`src/rtl/stack_engine.sv`:
```
// Downward-growing LIFO with a single registered response slot.
// Tracks fill level, a derived stack pointer and sticky overflow/underflow flags.
module stack_engine #(
  parameter int unsigned DATA_WIDTH = 32,
  parameter int unsigned DEPTH      = 16,
  parameter int unsigned ADDR_WIDTH = 26,
  parameter logic [ADDR_WIDTH-1:0] BASE_ADDR = '1
) (
  input  logic                     CLK,
  input  logic                     RST,
  input  logic                     CMD_VALID,
  input  logic [1:0]               CMD_OP,
  input  logic [DATA_WIDTH-1:0]    CMD_DATA,
  output logic                     CMD_READY,
  output logic                     RSP_VALID,
  output logic [DATA_WIDTH-1:0]    RSP_DATA,
  output logic                     RSP_ERR,
  input  logic                     RSP_READY,
  output logic [$clog2(DEPTH):0]   COUNT,
  output logic                     EMPTY,
  output logic                     FULL,
  output logic [ADDR_WIDTH-1:0]    SP,
  output logic                     ERR_OVF,
  output logic                     ERR_UNF,
  input  logic                     ERR_CLR
);

  localparam int unsigned AW = $clog2(DEPTH);
  localparam int unsigned CW = AW + 1;

  localparam logic [1:0] OpNop     = 2'b00;
  localparam logic [1:0] OpPush    = 2'b01;
  localparam logic [1:0] OpPop     = 2'b10;
  localparam logic [1:0] OpReplace = 2'b11;

  logic [DATA_WIDTH-1:0] mem [DEPTH];

  logic [CW-1:0]         count_q, count_d;
  logic                  rsp_valid_q, rsp_valid_d;
  logic [DATA_WIDTH-1:0] rsp_data_q, rsp_data_d;
  logic                  rsp_err_q, rsp_err_d;
  logic                  err_ovf_q, err_ovf_d;
  logic                  err_unf_q, err_unf_d;

  logic                  accept;
  logic                  is_empty, is_full;
  logic [AW-1:0]         top_idx;
  logic                  wr_en;
  logic [AW-1:0]         wr_idx;
  logic [DATA_WIDTH-1:0] wr_data;
  logic                  ovf_set, unf_set;

  assign is_empty  = (count_q == '0);
  assign is_full   = (count_q == CW'(DEPTH));
  assign top_idx   = AW'(count_q - CW'(1));

  // The response slot frees up on the same edge it is consumed, so a new
  // command can land while the old response is being taken.
  assign CMD_READY = RST & (~rsp_valid_q | RSP_READY);
  assign accept    = CMD_VALID & CMD_READY & (CMD_OP != OpNop);

  always_comb begin
    count_d     = count_q;
    rsp_valid_d = rsp_valid_q & ~RSP_READY;
    rsp_data_d  = rsp_data_q;
    rsp_err_d   = rsp_err_q;
    wr_en       = 1'b0;
    wr_idx      = count_q[AW-1:0];
    wr_data     = CMD_DATA;
    ovf_set     = 1'b0;
    unf_set     = 1'b0;

    if (accept) begin
      unique case (CMD_OP)
        OpPush: begin
          if (is_full) begin
            ovf_set = 1'b1;
          end else begin
            wr_en   = 1'b1;
            wr_idx  = count_q[AW-1:0];
            count_d = count_q + CW'(1);
          end
        end
        OpPop, OpReplace: begin
          rsp_valid_d = 1'b1;
          if (is_empty) begin
            unf_set    = 1'b1;
            rsp_data_d = '0;
            rsp_err_d  = 1'b1;
          end else begin
            // Read happens before the write lands, so REPLACE returns the old top.
            rsp_data_d = mem[top_idx];
            rsp_err_d  = 1'b0;
            if (CMD_OP == OpReplace) begin
              wr_en  = 1'b1;
              wr_idx = top_idx;
            end else begin
              count_d = count_q - CW'(1);
            end
          end
        end
        default: begin
        end
      endcase
    end

    // Set wins over clear when both hit on the same edge.
    err_ovf_d = (err_ovf_q & ~ERR_CLR) | ovf_set;
    err_unf_d = (err_unf_q & ~ERR_CLR) | unf_set;
  end

  always_ff @(posedge CLK) begin
    if (!RST) begin
      count_q     <= '0;
      rsp_valid_q <= 1'b0;
      rsp_data_q  <= '0;
      rsp_err_q   <= 1'b0;
      err_ovf_q   <= 1'b0;
      err_unf_q   <= 1'b0;
    end else begin
      count_q     <= count_d;
      rsp_valid_q <= rsp_valid_d;
      rsp_data_q  <= rsp_data_d;
      rsp_err_q   <= rsp_err_d;
      err_ovf_q   <= err_ovf_d;
      err_unf_q   <= err_unf_d;
    end
  end

  // Storage is deliberately left out of reset.
  always_ff @(posedge CLK) begin
    if (wr_en) begin
      mem[wr_idx] <= wr_data;
    end
  end

  assign RSP_VALID = rsp_valid_q;
  assign RSP_DATA  = rsp_data_q;
  assign RSP_ERR   = rsp_err_q;
  assign COUNT     = count_q;
  assign EMPTY     = is_empty;
  assign FULL      = is_full;
  assign SP        = BASE_ADDR - ADDR_WIDTH'(count_q);
  assign ERR_OVF   = err_ovf_q;
  assign ERR_UNF   = err_unf_q;

endmodule

```
`config.mk`:
```
export PLATFORM = ihp-sg13g2
export DESIGN_NAME = stack_engine
export DESIGN_NICKNAME = d
export VERILOG_FILES = /design/src/rtl/stack_engine.sv
export SDC_FILE = /design/constraint.sdc
export NUM_CORES = 1
export LEC_CHECK = 0
export ABC_AREA = 1
export BUFFER_PORTS_ARGS = -buffer_cell sg13g2_buf_2
export CORE_MARGIN = 20
export CORE_UTILIZATION = 40
export DETAILED_ROUTE_END_ITERATION = 16
export GPL_TIMING_DRIVEN = 0
export PLACE_DENSITY_LB_ADDON = 0.2
export SLEW_MARGIN = 20
export SYNTH_ARGS = -nofsm -noshare
export SYNTH_HDL_FRONTEND = slang
export SYNTH_SLANG_ARGS = --single-unit
```
`constraint.sdc`:
```
create_clock -name CLK -period 2.1 [get_ports CLK]
set_input_delay 0.105 -clock CLK [delete_from_list [all_inputs] [get_ports CLK]]
set_output_delay 0.105 -clock CLK [all_outputs]
set_load 0.05 [all_outputs]
```
==> reports/metrics.cfg, run 1 <==
[detailed_routing]
via_count = 28245
wl_metal2_um = 78700
vias_per_cell = 6.10
wirelength_um = 185000
drtIter0Drc = 2336
dr_wl_metal4_um = 17400
route.metal3.wl_um = 87900
drc = 0
routedWlPerCell_um = 40.0
postRouteAntennaNets = 0
firstDrtPassIters = 5

[critical_path]
worstRegToRegCells = 16
r2r-end = mem[14][26]$_DFFE_PP_
crit_fanout = 8
path_class = reg2reg
endpoint_kind = flop
critPathCapture = mem[14][26]$_DFFE_PP_
slowest_delay_ps = 210
cp_slowest_cell = dfrbpq_2
arrival_ps = 2260
critPathRequiredTime_ps = 2320
path_cells = buf_16, nor2_2, buf_8, inv_4, nand2_2, nand3_1, nand2_1, nand2_2, nor3_2, buf_8, buf_8, buf_4, buf_4, buf_2, nand3_1, nand2_1
r2r_setup_slack_ps = 60
worstPathBufferInverterCount = 8
crit_cells = 16
crit_start = COUNT[0]$_SDFFE_PN0P_
reg2reg_from = COUNT[0]$_SDFFE_PN0P_
crit_top_cell = buf_8
path_delay_family = buffers and inverters
startpoint_type = flop

[placed_design]
dp.cells = 4494
dp_worst_setup_slack_ps = -1250
finalWeightedCongestion = 0.552
hpwlAfterDp_um = 148000
io_buffers = 53
post_dp_cell_area_um2 = 60800

[timing]
slew_headroom_pct = 81.3
setup_tns_ps = 0
rsz0062_at_grt = true
setup_ws_ps = 60.7
period_needed_ps = 2040
drv_slew = 0
tightestPinTransition_ps = 470
clock_skew_ps = 12.4
max_freq_mhz = 490
finalSetupViolCount = 0
drv_fanout = 1
finalHoldViolCount = 0
fin_crit_sh_pct = 97.1

[cells_and_area]
design_area_um2 = 67900
regArea_um2 = 27100
synthToLayoutAreaGrowth_pct = 25.7
n_antenna_cell = 0
nets = 4658
final_cell_count_no_fill = 4629
final_common_cell = nand2_1
most-common-layout-cells = nand2_1 (1,323), nand3_1 (628), tiehi (574), dfrbpq_1 (552), buf_1 (243)
multi_input_area_um2 = 21500
final_util_pct = 51.0
layout-drive-gt1-share_pct = 16.1
n_fill_cell = 7778

[floorplan]
rows = 96
core-area_um2 = 133000
nWellTaps = 0
fp.dieH_um = 408
die_area_um2 = 166000
start_util_pct = 40.6
ios = 109
die_x_um = 408

[min_path]
holdCritPathClass = in2reg
hold_path_depth = 3

[clock_network]
clk_pin_slew_ps = 30
cts-root-buf = buf_16
clock_path_buffers = 3
cts_tree = built
clock_latency_ps = 350
htreeDepth = 4
cts_buffers = 87
clock_sinks = 553

[outcome]
status = finished with violations
violations = max-fanout violations

[global_routing]
grt_util_all_layers_pct = 14.3
overflow = 0
grt_pass1_vias = 26989
grt_pass1_wl_um = 251000
grt_max_degree = 17
antenna_found_initial = 2

[synthesis]
synthCells = 3576
ys_types = 25
syn_area_um2 = 54000
yosys_register_bits = 553
yosysSeqAreaShare_pct = 50.1
yosysWarnings = 1
synth_area_per_cell_um2 = 15.1

[flow_run]
drv_cap = 0

[power_and_ir_drop]
p_per_area_nw_per_um2 = 418
p_leak_nw = 4480
peakVddDrop_mv = 47.9

where the power goes:
part	switching [W]	total, W	internal [W]
Sequential	0.000264	0.0155	0.0152
Combinational	0.00169	0.00259	0.000901
Clock	0.00351	0.0103	0.00677
Total	0.00547	0.0284	0.0229
per-stage QoR:
step / hold WS (ps) / total power (W)
finish: 66.9 / 0.0284
global route: 1.77 / 0.0290
global placement: 273 / 0.0177
CTS: 0.563 / 0.0282
floorplan: 219 / 0.0168
detailed placement: 276 / 0.0179
metal layers:
layer / share of wire, % / vias to the layer above / track usage [%]
Metal1: - / 13556 / -
Metal2: 42 / 13248 / 31.2
Metal3: 47 / 1359 / 24.7
Metal4: 9.4 / 82 / 1.87
Metal5: 0.67 / - / 0.182
repair_timing:
item                                    4_1_cts  5_1_grt
gates resized for setup                     341      147
endpoints found under the setup margin      547      495
setup buffers                                11        9
cloned                                        0        0
pin swaps                                    14       28
hold buffers                                 17        1
endpoints found under the hold margin        41        1
worst min path at each step:
stage	start	end	slack, ps
2_1_floorplan	RST	RSP_ERR$_SDFFE_PN0P_	220
3_3_place_gp	mem[6][14]$_DFFE_PP_	mem[6][14]$_DFFE_PP_	270
3_5_place_dp	mem[6][19]$_DFFE_PP_	mem[6][19]$_DFFE_PP_	280
4_1_cts	CMD_DATA[21]	mem[0][21]$_DFFE_PP_	0.6
5_1_grt	CMD_DATA[4]	mem[1][4]$_DFFE_PP_	2
6_report	CMD_DATA[0]	mem[15][0]$_DFFE_PP_	70
tightest hold or removal path, stage by stage:
cell and delay (ps):
buf_1 150, nand3_1 80, nand2_1 40
cell type report:
cell class                 count  share of cell area (%)
tie                          574                    6.13
multi-input combinational   2573                    31.6
clock buffer                  98                    6.54
timing repair buffer         383                    7.16
buffer                       381                    8.12
sequential                   553                    39.9
inverter                      66                   0.558
clock inverter                 1                 0.00801
cells by family after synthesis:
group,synth area share (%)
and+or+nand+nor,33.1
other,0.0134
buffers and inverters,10.3
xor gates and xnor gates,0.161
AOI/OAI and AO/OA,6.29
DFF,50.1
sequential cells by signal, summed over array words and instances (netlist names):
register / count
COUNT: 5
ERR_OVF: 1
ERR_UNF: 1
RSP_DATA: 32
RSP_ERR: 1
RSP_VALID: 1
mem: 512
Yosys cell counts, drive strengths merged:
cell type | number | area share, %
xnor2 | 6 | 0.16
nand2 | 1448 | 20
nand3 | 628 | 11
nor2b | 53 | 0.91
o21ai | 77 | 1.3
nand2b | 25 | 0.42
nor3 | 5 | 0.097
a21o | 30 | 0.71
nand3b | 20 | 0.47
a21oi | 197 | 3.3
a22oi | 49 | 0.98
nor2 | 35 | 0.50
buf | 383 | 9.6
dfrbpq | 553 | 50
inv | 66 | 0.68
tiehi | 1 | 0.013
Note: power is estimated with default switching activity, not from simulation.
==> run 2: changes to the inputs <==
--- a/config.mk
+++ b/config.mk
@@ -7,7 +7,6 @@
 export LEC_CHECK = 0
 export ABC_AREA = 1
 export BUFFER_PORTS_ARGS = -buffer_cell sg13g2_buf_2
-export CORE_MARGIN = 20
 export CORE_UTILIZATION = 40
 export DETAILED_ROUTE_END_ITERATION = 16
 export GPL_TIMING_DRIVEN = 0
==> reports/metrics.cfg, run 2 (same netlist as run 1, synthesis figures left out) <==
[outcome]
status = finished with violations
violations = max-fanout violations

[placed_design]
finalWeightedCongestion = 0.566  ; +2.6%
post_dp_cell_area_um2 = 60800  ; unchanged
hpwlAfterDp_um = 147000  ; -0.12%
io_buffers = 53  ; unchanged

[power_and_ir_drop]
power_switching_w = 0.00550  ; +0.56%
peakVddDrop_mv = 40.9  ; -15%
p_leak_nw = 4480  ; -0.16%
internal_power_w = 0.0229  ; about the same
power_frac_comb_pct = 9.1  ; about the same
p_per_area_nw_per_um2 = 415  ; -0.71%
clkPwrFrac_pct = 36.3  ; about the same
swShare_pct = 19.4  ; +0.088 points
seqPwrFrac_pct = 54.5  ; about the same

[floorplan]
core-area_um2 = 133000  ; unchanged
start_util_pct = 40.6  ; unchanged
fp.dieH_um = 403  ; -1.2%
ios = 109  ; unchanged
die_x_um = 403  ; -1.2%
rows = 96  ; unchanged
die_area_um2 = 162000  ; -2.4%
nWellTaps = 0  ; unchanged

[cells_and_area]
n_antenna_cell = 0  ; unchanged
final_common_cell = nand2_1
synthToLayoutAreaGrowth_pct = 26.8
most-common-layout-cells = nand2_1 (1,323), nand3_1 (628), tiehi (574), dfrbpq_1 (552), buf_1 (239)
nets = 4677  ; +0.41%
design_area_um2 = 68500  ; +0.82%
top_register = mem
n_fill_cell = 7670  ; -1.4%
layout-drive-gt1-share_pct = 16.7  ; +0.51 points
largest_reg_flops = 512  ; unchanged

[detailed_routing]
vias_per_cell = 6.07  ; -0.56%
route.metal3.wl_um = 88500  ; +0.70%
top_layer_used = Metal5
wl_metal2_um = 78100  ; -0.77%
postRouteAntennaNets = 0  ; unchanged
wirelength_um = 186000  ; +0.53%
via_count = 28202  ; -0.15%
dr_wl_metal4_um = 17400  ; +0.39%
routedWlPerCell_um = 40.1  ; +0.12%
firstDrtPassIters = 5  ; unchanged
drtIter0Drc = 2555  ; +9.4%
drc = 0  ; unchanged

[global_routing]
grt_pass1_vias = 27259  ; +1.0%
grt_pass1_wl_um = 251000  ; about the same
overflow = 0  ; unchanged
grt_util_all_layers_pct = 14.7  ; +0.38 points
grt_max_degree = 17  ; unchanged
antenna_found_initial = 0  ; -2

[timing]
clock_skew_ps = 7.65  ; -4.73 ps
period_needed_ps = 2060  ; +19.0 ps
drv_slew = 0  ; unchanged
fin_crit_sh_pct = 98.0  ; +0.90 points
setup_tns_ps = 0  ; unchanged
rsz0062_at_grt = true
finalHoldViolCount = 0  ; unchanged
max_freq_mhz = 486  ; -0.92%
slew_headroom_pct = 80.2  ; -1.1 points
finalSetupViolCount = 0  ; unchanged
tightestPinTransition_ps = 496  ; +26.4 ps
drv_fanout = 1  ; unchanged

[clock_network]
cts_buffers = 87  ; unchanged
htreeDepth = 4  ; unchanged
clock_latency_ps = 350  ; about the same
cts-root-buf = buf_16
clk_pin_slew_ps = 20  ; about the same
clock_sinks = 553  ; unchanged
cts_tree = built
clock_path_buffers = 3  ; unchanged

[critical_path]
arrival_ps = 2270  ; about the same
critPathRequiredTime_ps = 2310  ; about the same
endpoint_kind = flop
crit_fanout = 8  ; unchanged
startpoint_type = flop
r2r_setup_slack_ps = 40  ; -20 ps
path_class = reg2reg

[flow_run]
drv_cap = 0  ; unchanged

[min_path]
holdCritPathClass = in2reg

run 2: changes by cell type in the layout (fill, tap and decap cells not counted), sizes merged:
cell,before,now
buf,844,864
dlygate4sd3,18,17
run 2: area by class of cell:
class	count	area, µm²	share of cell area (%)
inverter	66	379	0.554
clock inverter	1	5.44	0.00795
timing repair buffer	402	5260	7.67
tie	574	4170	6.08
sequential	553	27100	39.6
multi-input combinational	2573	21500	31.4
clock buffer	98	4450	6.49
buffer	381	5670	8.27
run 2: power groups by stage:
| stage | Clock [W] | Combinational (W) | Sequential (W) |
|---|---|---|---|
| after floorplan | 0 | 0.00130 | 0.0155 |
| after global placement | 0 | 0.00210 | 0.0156 |
| after global routing | 0.0106 | 0.00277 | 0.0155 |
| after CTS | 0.0103 | 0.00245 | 0.0155 |
| final | 0.0103 | 0.00260 | 0.0155 |
| after detailed placement | 0 | 0.00225 | 0.0156 |
run 2: layer usage:
metal,GRT usage [%],vias up
Metal5,0.412,-
Metal4,2.10,103
Metal3,25.7,1368
Metal2,31.0,13158
Metal1,-,13573
run 2: what timing repair did:
item	CTS	global route
endpoints found under the hold margin	40	0
gates resized for setup	431	125
hold buffers	17	0
setup buffers	16	24
endpoints found under the setup margin	547	485
pin swaps	15	18
run 2: stage by stage:
step                      power (W)  utilization, %  hold WS, ps  instances  setup slack, ps
after floorplan              0.0168               -          219       4149              305
final                        0.0284            51.4         61.3       4648             41.8
after global placement       0.0177            44.0          274       4202             -330
after CTS                    0.0282            50.6      0.00469       4625            -50.6
after detailed placement     0.0179            45.6          276       4494            -1340
after global routing         0.0289            51.4         18.6       4648            -35.7
run 2: worst max-delay path, cell delays in order (launching register included):
cell	delay [ps]
dfrbpq_2	190
buf_8	80
buf_16	80
nor2_2	60
buf_8	90
nand2_2	50
buf_8	90
buf_16	90
nand2_2	40
buf_8	80
buf_2	110
buf_4	170
buf_4	150
buf_8	110
nand2_1	60
nand3_1	40
nand3_1	310
a21oi_1	110
run 2: path summary, 6_finish.rpt:
path / start / to / depth (start not counted)
hold reg to reg: mem[4][19]$_DFFE_PP_ / mem[4][19]$_DFFE_PP_ / 2
setup / recovery: COUNT[0]$_SDFFE_PN0P_ / RSP_DATA[20]$_SDFFE_PN0P_ / 17
setup reg to reg: COUNT[0]$_SDFFE_PN0P_ / RSP_DATA[20]$_SDFFE_PN0P_ / 17
hold / removal: CMD_DATA[25] / mem[1][25]$_DFFE_PP_ / 3
